$ cat src/rtl/aes_pkg.sv
`default_nettype none
// +--------------------------------------------------------------------------+
// | aes_pkg: shared encodings for the SPI slave and the AES CBC sequencer.    |
// | Revision: 1.0                                                             |
// +--------------------------------------------------------------------------+
package aes_pkg;

    localparam int AES_BLOCK_W = 128;

    localparam logic [1:0] ST_IDLE  = 2'b00;
    localparam logic [1:0] ST_ISSUE = 2'b01;
    localparam logic [1:0] ST_WAIT  = 2'b10;

    typedef enum logic [1:0] {
        S_IDLE  = ST_IDLE,
        S_ISSUE = ST_ISSUE,
        S_WAIT  = ST_WAIT
    } seq_state_e;

    localparam int STAT_DONE    = 0;
    localparam int STAT_TIMEOUT = 1;
    localparam int STAT_OVERRUN = 2;

    // Command codes decoded by the SPI slave
    localparam logic [7:0] CMD_WRITE_KEY   = 8'h01;
    localparam logic [7:0] CMD_WRITE_IV    = 8'h02;
    localparam logic [7:0] CMD_WRITE_PT    = 8'h03;
    localparam logic [7:0] CMD_START       = 8'h04;
    localparam logic [7:0] CMD_READ_CT     = 8'h05;
    localparam logic [7:0] CMD_READ_STATUS = 8'h06;
    localparam logic [7:0] CMD_SOFT_RESET  = 8'hFF;

    function automatic logic [AES_BLOCK_W-1:0] cbc_chain_in(
        input logic [AES_BLOCK_W-1:0] pt,
        input logic [AES_BLOCK_W-1:0] prev
    );
        return pt ^ prev;
    endfunction

endpackage
`default_nettype wire

$ cat src/rtl/aes_cbc_watchdog.sv
`default_nettype none
// +--------------------------------------------------------------------------+
// | aes_cbc_watchdog: clearable up-counter flagging TIMEOUT_CYCLES reached.   |
// | Revision: 1.0                                                             |
// +--------------------------------------------------------------------------+
module aes_cbc_watchdog #(
    parameter int TIMEOUT_CYCLES = 1023
) (
    input  logic clk,
    input  logic rst,
    input  logic clear_i,
    input  logic enable_i,
    output logic expire_o
);

    localparam int CNT_W = $clog2(TIMEOUT_CYCLES + 1);
    localparam logic [CNT_W-1:0] c_cnt_max = CNT_W'(TIMEOUT_CYCLES);

    logic [CNT_W-1:0] count_q;
    logic [CNT_W-1:0] count_d;

    // Saturates so a late enable can never wrap back below the limit
    always_comb begin
        count_d = count_q;
        if (clear_i) begin
            count_d = '0;
        end else if (enable_i && (count_q != c_cnt_max)) begin
            count_d = count_q + CNT_W'(1);
        end
    end

    always_ff @(posedge clk or negedge rst) begin
        if (!rst) begin
            count_q <= '0;
        end else begin
            count_q <= count_d;
        end
    end

    assign expire_o = (count_q == c_cnt_max);

endmodule
`default_nettype wire

$ cat src/rtl/aes_cbc_sequencer.sv
`default_nettype none
// +--------------------------------------------------------------------------+
// | aes_cbc_sequencer: CBC chaining, core handshake and watchdog for AES-128. |
// | Revision: 1.0                                                             |
// +--------------------------------------------------------------------------+
module aes_cbc_sequencer
    import aes_pkg::*;
#(
    parameter int TIMEOUT_CYCLES = 1023,
    parameter int BLOCK_W        = AES_BLOCK_W
) (
    input  logic               clk,
    input  logic               rst,
    input  logic               start_encryption,
    input  logic               new_message,
    input  logic [BLOCK_W-1:0] plaintext,
    input  logic [BLOCK_W-1:0] key,
    input  logic [BLOCK_W-1:0] iv,
    output logic [BLOCK_W-1:0] ciphertext,
    output logic               encryption_done,
    output logic               busy,
    output logic [7:0]         status,
    output logic               core_start,
    output logic [BLOCK_W-1:0] core_key,
    output logic [BLOCK_W-1:0] core_block_in,
    input  logic               core_done,
    input  logic [BLOCK_W-1:0] core_block_out
);

    seq_state_e         state_q;
    logic [BLOCK_W-1:0] key_q;
    logic [BLOCK_W-1:0] block_q;
    logic [BLOCK_W-1:0] chain_q;
    logic [BLOCK_W-1:0] ciphertext_q;
    logic               chain_valid_q;
    logic               done_q;
    logic               timeout_q;
    logic               overrun_q;
    logic               core_start_q;

    logic               w_wd_clear;
    logic               w_wd_enable;
    logic               w_wd_expire;
    logic [BLOCK_W-1:0] w_chain_src;

    assign w_wd_clear  = (state_q == S_ISSUE);
    assign w_wd_enable = (state_q == S_WAIT);

    aes_cbc_watchdog #(
        .TIMEOUT_CYCLES (TIMEOUT_CYCLES)
    ) u_watchdog (
        .clk      (clk),
        .rst      (rst),
        .clear_i  (w_wd_clear),
        .enable_i (w_wd_enable),
        .expire_o (w_wd_expire)
    );

    // A fresh message, or a chain broken by timeout/reset, restarts from the IV
    assign w_chain_src = (new_message || !chain_valid_q) ? iv : chain_q;

    always_ff @(posedge clk or negedge rst) begin
        if (!rst) begin
            state_q       <= S_IDLE;
            key_q         <= '0;
            block_q       <= '0;
            chain_q       <= '0;
            ciphertext_q  <= '0;
            chain_valid_q <= 1'b0;
            done_q        <= 1'b0;
            timeout_q     <= 1'b0;
            overrun_q     <= 1'b0;
            core_start_q  <= 1'b0;
        end else begin
            core_start_q <= 1'b0;
            case (state_q)
                S_IDLE: begin
                    if (start_encryption) begin
                        key_q        <= key;
                        block_q      <= cbc_chain_in(plaintext, w_chain_src);
                        done_q       <= 1'b0;
                        timeout_q    <= 1'b0;
                        if (new_message) begin
                            overrun_q <= 1'b0;
                        end
                        core_start_q <= 1'b1;
                        state_q      <= S_ISSUE;
                    end
                end
                S_ISSUE: begin
                    if (start_encryption) begin
                        overrun_q <= 1'b1;
                    end
                    state_q <= S_WAIT;
                end
                S_WAIT: begin
                    if (start_encryption) begin
                        overrun_q <= 1'b1;
                    end
                    // Completion takes priority over a coincident expiry
                    if (core_done) begin
                        ciphertext_q  <= core_block_out;
                        chain_q       <= core_block_out;
                        chain_valid_q <= 1'b1;
                        done_q        <= 1'b1;
                        state_q       <= S_IDLE;
                    end else if (w_wd_expire) begin
                        timeout_q     <= 1'b1;
                        chain_valid_q <= 1'b0;
                        state_q       <= S_IDLE;
                    end
                end
                default: begin
                    state_q <= S_IDLE;
                end
            endcase
        end
    end

    assign ciphertext      = ciphertext_q;
    assign encryption_done = done_q;
    assign busy            = (state_q == S_ISSUE) || (state_q == S_WAIT);
    assign core_start      = core_start_q;
    assign core_key        = key_q;
    assign core_block_in   = block_q;

    always_comb begin
        status               = 8'h00;
        status[STAT_DONE]    = done_q;
        status[STAT_TIMEOUT] = timeout_q;
        status[STAT_OVERRUN] = overrun_q;
    end

endmodule
`default_nettype wire
$ cat config.mk
export PLATFORM = ihp-sg13g2
export DESIGN_NAME = aes_cbc_sequencer
export DESIGN_NICKNAME = d
export VERILOG_FILES = /design/src/rtl/aes_pkg.sv /design/src/rtl/aes_cbc_watchdog.sv /design/src/rtl/aes_cbc_sequencer.sv
export SDC_FILE = /design/constraint.sdc
export NUM_CORES = 1
export LEC_CHECK = 0
export BUFFER_PORTS_ARGS = -buffer_cell sg13g2_buf_2
export CAP_MARGIN = 25
export CELL_PAD_IN_SITES_DETAIL_PLACEMENT = 2
export CELL_PAD_IN_SITES_GLOBAL_PLACEMENT = 2
export CORE_AREA = 18 18 351 354
export CTS_BUF_LIST = sg13g2_buf_4 sg13g2_buf_8
export DETAILED_ROUTE_END_ITERATION = 10
export DIE_AREA = 0 0 369 372
export PLACE_DENSITY_LB_ADDON = 0.1
export SETUP_SLACK_MARGIN = 0.5
export SYNTH_ARGS = -nofsm -noshare
export SYNTH_HDL_FRONTEND = slang
export SYNTH_SLANG_ARGS = --single-unit
$ cat constraint.sdc
create_clock -name clk -period 1.06 [get_ports clk]
set_input_delay 0.159 -clock clk [delete_from_list [all_inputs] [get_ports clk]]
set_output_delay 0.159 -clock clk [all_outputs]
set_load 0.1 [all_outputs]
$ cat ihp-sg13g2_excerpts/config.mk
# From ihp-sg13g2/config.mk (excerpt)
# A value set with ?= is a default, which the design's own settings replace.
export DONT_USE_CELLS += \
sg13g2_lgcp_1 \
sg13g2_sighold \
sg13g2_slgcp_1 \
sg13g2_dfrbp_2
export IO_PLACER_V ?= Metal2
export IO_PLACER_H ?= Metal3
export CORE_MARGIN ?= 17.5
export PLACE_DENSITY ?= 0.65
export MIN_ROUTING_LAYER    ?= Metal2
export MAX_ROUTING_LAYER    ?= Metal5
$ cat ihp-sg13g2_excerpts/tech.lef
# From ihp-sg13g2/lef/sg13g2_tech.lef (excerpt)
LAYER Metal2
  TYPE ROUTING ;
  DIRECTION VERTICAL ;
  PITCH 0.48 ;
  WIDTH 0.20 ;
END Metal2
LAYER Metal3
  TYPE ROUTING ;
  DIRECTION HORIZONTAL ;
  PITCH 0.42 ;
  WIDTH 0.20 ;
END Metal3
LAYER Metal4
  TYPE ROUTING ;
  DIRECTION VERTICAL ;
  PITCH 0.48 ;
  WIDTH 0.20 ;
END Metal4
LAYER Metal5
  TYPE ROUTING ;
  DIRECTION HORIZONTAL ;
  PITCH 0.42 ;
  WIDTH 0.20 ;
END Metal5
# From ihp-sg13g2/lef/sg13g2_stdcell.lef (excerpt)
SITE CoreSite
  CLASS CORE ;
  SIZE 0.48 BY 3.78 ;
END CoreSite
$ cat ihp-sg13g2_excerpts/setRC.tcl
# From ihp-sg13g2/setRC.tcl (excerpt)
# Resistance in kohm and capacitance in pF, per um of wire. Final timing uses extracted values instead.
set_layer_rc -layer Metal2 -resistance 2.53519E-03 -capacitance 1.69121E-04
set_layer_rc -layer Metal3 -resistance 1.54329E-03 -capacitance 1.82832E-04
set_layer_rc -layer Metal4 -resistance 6.31424E-04 -capacitance 1.66454E-04
set_layer_rc -layer Metal5 -resistance 6.84051E-04 -capacitance 8.57431E-05
set_wire_rc -signal -resistance 2.07259E-03 -capacitance 1.73072E-04
set_wire_rc -clock -resistance 2.48603E-03 -capacitance 1.44812E-04
$ cat ihp-sg13g2_excerpts/cells.lib
/* Parts of the Liberty data used for synthesis and timing (excerpt, values as in the source).
   Cells: for some kinds of gate, the type with the most instances after synthesis. Some cells of
   the worst setup path after layout are included. Delay tables are given for some arcs of that
   path, cut to the rows and columns near its slews and loads. Further tables are examples, with
   their first few index points only. Other cells, attributes and tables are omitted. */
/* ihp-sg13g2/lib/sg13g2_stdcell_typ_1p20V_25C.lib */
library (sg13g2_stdcell_typ_1p20V_25C) {
  delay_model : table_lookup;
  capacitive_load_unit (1,pf);
  leakage_power_unit : "1pW";
  time_unit : "1ns";
  voltage_unit : "1V";
  nom_temperature : 25;
  nom_voltage : 1.2;
  operating_conditions (sg13g2_stdcell_typ_1p20V_25C) {
    process : 1;
    temperature : 25;
    voltage : 1.2;
  }
  power_lut_template (POWER_7x7ds1) {
    variable_1 : input_transition_time;
    variable_2 : total_output_net_capacitance;
  }
  lu_table_template (TIMING_DELAY_7x7ds1) {
    variable_1 : input_net_transition;
    variable_2 : total_output_net_capacitance;
  }
  power_lut_template (passive_POWER_7x1ds1) {
    variable_1 : input_transition_time;
  }
  cell (sg13g2_buf_1) {
    area : 7.2576;
    pin (X) {
      direction : "output";
      function : "A";
      max_capacitance : 0.3;
      timing () {
        related_pin : "A";
        timing_sense : positive_unate;
        timing_type : combinational;
        cell_fall (TIMING_DELAY_7x7ds1) {
          index_1 ("0.0186, 0.0966, 0.174");
          index_2 ("0.001, 0.0234, 0.039");
          values ( \
            "0.0526983, 0.107891, 0.142774", \
            "0.0854813, 0.142136, 0.177085", \
            "0.105421, 0.163464, 0.198522" \
          );
        }
      }
    }
    pin (A) {
      direction : "input";
      capacitance : 0.00226339;
    }
  }
  cell (sg13g2_dfrbpq_1) {
    area : 48.9888;
    cell_leakage_power : 510.516;
    pin (Q) {
      direction : "output";
      function : "IQ";
      max_capacitance : 0.3;
    }
    pin (CLK) {
      direction : "input";
      capacitance : 0.00276968;
      internal_power () {
        rise_power (passive_POWER_7x1ds1) {
          index_1 ("0.0186, 0.0966, 0.174");
          values ( \
            "0.0110468, 0.0106605, 0.0106869" \
          );
        }
      }
    }
    pin (D) {
      direction : "input";
      capacitance : 0.00141962;
    }
    pin (RESET_B) {
      direction : "input";
      capacitance : 0.00508666;
    }
    ff (IQ,IQN) {
      clear : "RESET_B'";
      clocked_on : "CLK";
      next_state : "D";
    }
  }
  cell (sg13g2_mux2_1) {
    area : 18.144;
    cell_leakage_power : 246.339;
    pin (X) {
      direction : "output";
      function : "(!S*A0)+(S*A1)";
      max_capacitance : 0.3;
      internal_power () {
        related_pin : "S";
        rise_power (POWER_7x7ds1) {
          index_1 ("0.0186, 0.0966");
          index_2 ("0.001, 0.0234");
          values ( \
            "0.00907677, 0.00945737", \
            "0.00898543, 0.00934673" \
          );
        }
      }
    }
    pin (A0) {
      direction : "input";
      capacitance : 0.00278055;
    }
    pin (A1) {
      direction : "input";
      capacitance : 0.00288461;
    }
    pin (S) {
      direction : "input";
      capacitance : 0.00505031;
    }
  }
  cell (sg13g2_nand2_1) {
    area : 7.2576;
    cell_leakage_power : 81.2456;
    pin (Y) {
      direction : "output";
      function : "!(A*B)";
      max_capacitance : 0.3;
    }
    pin (A) {
      direction : "input";
      capacitance : 0.00288593;
    }
    pin (B) {
      direction : "input";
      capacitance : 0.00297812;
    }
  }
  cell (sg13g2_nand2_2) {
    area : 10.8864;
    pin (Y) {
      direction : "output";
      function : "!(A*B)";
      max_capacitance : 0.6;
      timing () {
        related_pin : "B";
        timing_sense : negative_unate;
        timing_type : combinational;
        cell_fall (TIMING_DELAY_7x7ds1) {
          index_1 ("0.0186, 0.0966, 0.174");
          index_2 ("0.001, 0.0468");
          values ( \
            "0.0335398, 0.133185", \
            "0.0573555, 0.170153", \
            "0.0707263, 0.201703" \
          );
        }
      }
    }
    pin (A) {
      direction : "input";
      capacitance : 0.00559162;
    }
    pin (B) {
      direction : "input";
      capacitance : 0.00571313;
    }
  }
  cell (sg13g2_nor2_1) {
    area : 7.2576;
    pin (Y) {
      direction : "output";
      function : "!(A+B)";
      max_capacitance : 0.3;
      timing () {
        related_pin : "A";
        timing_sense : negative_unate;
        timing_type : combinational;
        cell_rise (TIMING_DELAY_7x7ds1) {
          index_1 ("0.0186, 0.0966, 0.174");
          index_2 ("0.001, 0.0234");
          values ( \
            "0.0419479, 0.172917", \
            "0.0656106, 0.20404", \
            "0.078468, 0.231196" \
          );
        }
      }
    }
    pin (A) {
      direction : "input";
      capacitance : 0.00304068;
    }
    pin (B) {
      direction : "input";
      capacitance : 0.00291906;
    }
  }
  cell (sg13g2_o21ai_1) {
    area : 9.072;
    pin (Y) {
      direction : "output";
      function : "!((A1+A2)*B1)";
      max_capacitance : 0.3;
      timing () {
        related_pin : "A1";
        timing_sense : negative_unate;
        timing_type : combinational;
        cell_rise (TIMING_DELAY_7x7ds1) {
          index_1 ("0.0186, 0.0966");
          index_2 ("0.001, 0.0234, 0.039");
          values ( \
            "0.0668415, 0.223627, 0.330984", \
            "0.0953483, 0.256032, 0.363672" \
          );
        }
      }
    }
    pin (A1) {
      direction : "input";
      capacitance : 0.00337155;
    }
    pin (A2) {
      direction : "input";
      capacitance : 0.0033406;
    }
    pin (B1) {
      direction : "input";
      capacitance : 0.00320963;
    }
  }
}
======== Use of the excerpt's cells after synthesis ========
instances and area
  library cell                   number  area of all instances (um^2)
  dfrbpq_1                       401     19644.5
  mux2_1                         385     6985.4
  nand2_1                        138     1001.5
  o21ai_1                        134     1215.6
  buf_1                          9       65.3
  nor2_1                         7       50.8
  types not in the excerpt (24)  258     4058.7
  total                          1332    33022.0

======== Worst setup path after layout, arc by arc ========
With extracted wires. A load is pins plus wire; the timer also models wire resistance, so a delay can differ from the table's value at that load.
start of the path
  path kind ............................... register -> register
  launch clock arrival .................... 0.3216 ns
arc by arc
  library cell  pins    edges       input wire delay (ns)  slew at the input (ns)  fanout  output load (pF)  cell delay (ns)  arrival at the output (ns)
  dfrbpq_2      CLK->Q  rise->fall  0.0000                 0.0325                  3       0.0164            0.1943           0.5159
  buf_1         A->X    fall->fall  0.0003                 0.0380                  1       0.0045            0.0694           0.5857
  nor2_1        A->Y    fall->rise  0.0000                 0.0242                  2       0.0118            0.1069           0.6926
  nand2_2       B->Y    rise->fall  0.0001                 0.1141                  2       0.0172            0.1017           0.7945
  buf_4         A->X    fall->fall  0.0001                 0.0695                  5       0.0513            0.1206           0.9152
  buf_16        A->X    fall->fall  0.0031                 0.0544                  6       0.0642            0.0910           1.0093
  buf_16        A->X    fall->fall  0.0011                 0.0283                  7       0.0544            0.0766           1.0871
  buf_1         A->X    fall->fall  0.0015                 0.0259                  4       0.0212            0.1055           1.1942
  o21ai_1       A1->Y   fall->rise  0.0001                 0.0735                  1       0.0052            0.1166           1.3109
end of the path
  data arrival time ....................... 1.3110 ns
  data required time ...................... 1.2581 ns
  slack ................................... -0.0529 ns

==> results.yml <==
timing:
  finClkSkew_ns: 0.0148
  holdWs_ns: 0.0453
  worstMarginPinSlew_ns: 0.271
  setup_ws_ns: -0.0529
  period_needed_ns: 1.11
  hold_viol: 0
  slew_viol_final: 0
  setup_viol: 176
  rsz0062_at_grt: "yes"
  finalCritPeriodShare: 1.05
  slew_headroom: 0.892
  drv_fanout: 0
  setup_tns_ns: -3.04
  timing.fmax_mhz: 899
global_routing:
  grt_util_metal2: 0.258
  antenna_found_initial: 1
  grt_pass1_wl_mm: 165
  track_usage: 0.110
  top_usage_layer: "Metal2"
  gr-usage-metal4: 0.00244
  grt_pass1_vias: 17824
  grt_max_degree: 9
  grtUsagemetal3: 0.187
  grt_overflow: 0
placed_design:
  post-place-cells: 2403
  place_congestion: 0.644
  numPortBuffers: 906
  dp_hpwl_mm: 96.0
layout:
  area_growth_pct: 56.9
  stdcell_count: 2807
  nFillCells: 6668
  final_util: 0.468
  nets: 3318
  n_antenna_cell: 0
  layout-drive-gt1-share: 0.429
worst_setup_path:
  crit_required_ns: 1.26
  criticalPathCategory: "reg2reg"
  startpoint_type: "register"
  cp_data_arrival_time_ns: 1.31
  endpoint_kind: "register"
  critPathMaxFanout: 7
clocking:
  htree_levels: 3
  cts-root-buf: "buf_8"
  insertion_delay_ns: 0.34
  clock-sinks: 401
  cts_tree: "done"
  cts_buffer_depth: 3
  clk_pin_slew_ns: 0.04
  cts_buffers: 60
detailed_routing:
  routedWlPerCell_um: 43.3
  drc_errors: 0
  ant_nets: 0
  drtIter0Drc: 494
  via_per_inst: 5.57
  detail_route.first_pass.iterations: 4
  wl_mm: 121
  vias: 15625
flow_run:
  maxCapViolations: 0
floorplan:
  die_y_um: 372
  initial_core_util: 0.298
  core_um2: 111000
  rows: 88
  die_w_um: 369
  io-pin-count: 912
  die_area_um2: 137000
  taps: 0
synth:
  ys_types: 30
  yosys_warnings: 1
  synthTopCellsByCount: "dfrbpq_1, mux2_1, nand2_1"
  synth_top_area_share: 0.595
  synth-seq-cells: 401
  syn_area_per_cell_um2: 24.8
  ys.flop_type: "dfrbpq_1"
  synth_area_leaders: "dfrbpq_1, mux2_1, xnor2_1, o21ai_1, nand2_1"
  syn-cell-area_um2: 33000
  seq_area_frac_synth: 0.595
  synth_top_area_cell: "dfrbpq_1"
  synthMostInstantiatedCell: "dfrbpq_1"
  netlist_instances: 1332
pwr:
  peakVddDrop_mv: 45.4
  p_per_area_nw_per_um2: 1730
  power.total_mw: 89.5
  leakage_nw: 4150
status:
  violations: "setup timing"
  outcome: "complete, but fails checks"
hold_path:
  min_path_type: "in2reg"
[layout make-up]
type | instances | area, um^2 | share of cell area
flip-flops and latches | 401 | 19700 | 0.380
repair buffers | 1489 | 18900 | 0.364
multi-input cells | 836 | 11600 | 0.224
clock buffers | 65 | 1530 | 0.0296
inverters | 8 | 43.5 | 0.000841
tie cells | 5 | 36.3 | 0.000701
clock inverters | 3 | 21.8 | 0.000420
[where the power goes]
part	internal (mW)	switching, mW
clock	4.53	4.04
sequential	30.5	3.33
combinational	13.7	33.4
[worst max-delay path, stage by stage (launching register included)]
cell and delay, ns:
dfrbpq_2 0.19, buf_1 0.07, nor2_1 0.11, nand2_2 0.10, buf_4 0.12, buf_16 0.09
buf_16 0.08, buf_1 0.11, o21ai_1 0.12
[timing repair]
| action | 4_1_cts | 5_1_grt |
|---|---|---|
| endpoints found under the hold margin | 287 | 7 |
| setup buffers | 31 | 11 |
| hold buffers | 287 | 7 |
| resized for setup | 134 | 50 |
| pin swaps | 14 | 17 |
| setup endpoints to repair | 979 | 1015 |
[logic make-up (layout without fill, tap and decap cells)]
kind of cell,after synthesis,in the layout,share of synthesized area
flip-flops,401,401,0.595
AO/OA/AOI/OAI,152,152,0.0426
AND/OR/NAND/NOR,171,171,0.0401
buffers and inverters,94,1565,0.0545
XOR/XNOR,128,128,0.0563
multiplexers,385,385,0.212
other,1,5,0.000220
[sequential cells by signal, summed over array words and instances (netlist names)]
signal	cells
chain_valid_q	1
core_block_in	128
core_start	1
core_key	128
overrun_q	1
timeout_q	1
u_watchdog.count_q	10
state_q	2
encryption_done	1
ciphertext	128
[metal layers]
layer | up-vias | routed length (um)
Metal3 | 136 | 57600
Metal5 | - | 25
Metal4 | 2 | 1710
Metal1 | 7881 | -
Metal2 | 7606 | 62100
[final timing paths]
| path | startpoint | to | slack (ns) | depth (start not counted) |
|---|---|---|---|---|
| hold reg to reg | timeout_q | timeout_q | 0.28 | 2 |
| setup / recovery | state_q[1] | core_block_in[46] | -0.05 | 8 |
| setup reg to reg | state_q[1] | core_block_in[46] | -0.05 | 8 |
| min in group asynchronous | rst | core_block_in[47] | 0.27 | 2 |
| hold / removal | core_block_out[24] | ciphertext[24] | 0.05 | 2 |
| max in group asynchronous | rst | core_block_in[69] | 0.16 | 5 |
[through the flow]
step / setup WS, ns / area, um^2
floorplan: -0.0211 / 33500
global placement: -0.234 / 43000
detailed placement: -0.390 / 43100
CTS: -0.113 / 51000
global route: -0.162 / 51800
finish: -0.0529 / 51800
[placed cells by master (no fill, tap or decap), drive strengths merged, types with 2 or more instances in the layout]
cell	instances
a221oi	2
or2	2
a21o	3
inv	11
o21ai	134
a22oi	3
dfrbpq	401
a21oi	10
nand2	138
dlygate4sd3	294
mux2	385
buf	1260
nand2b	3
and4	2
tielo	5
xnor2	128
nand3	3
nor3	3
nor2b	6
nor2	8
and2	3
No activity file was read; power rests on OpenSTA's default activity.
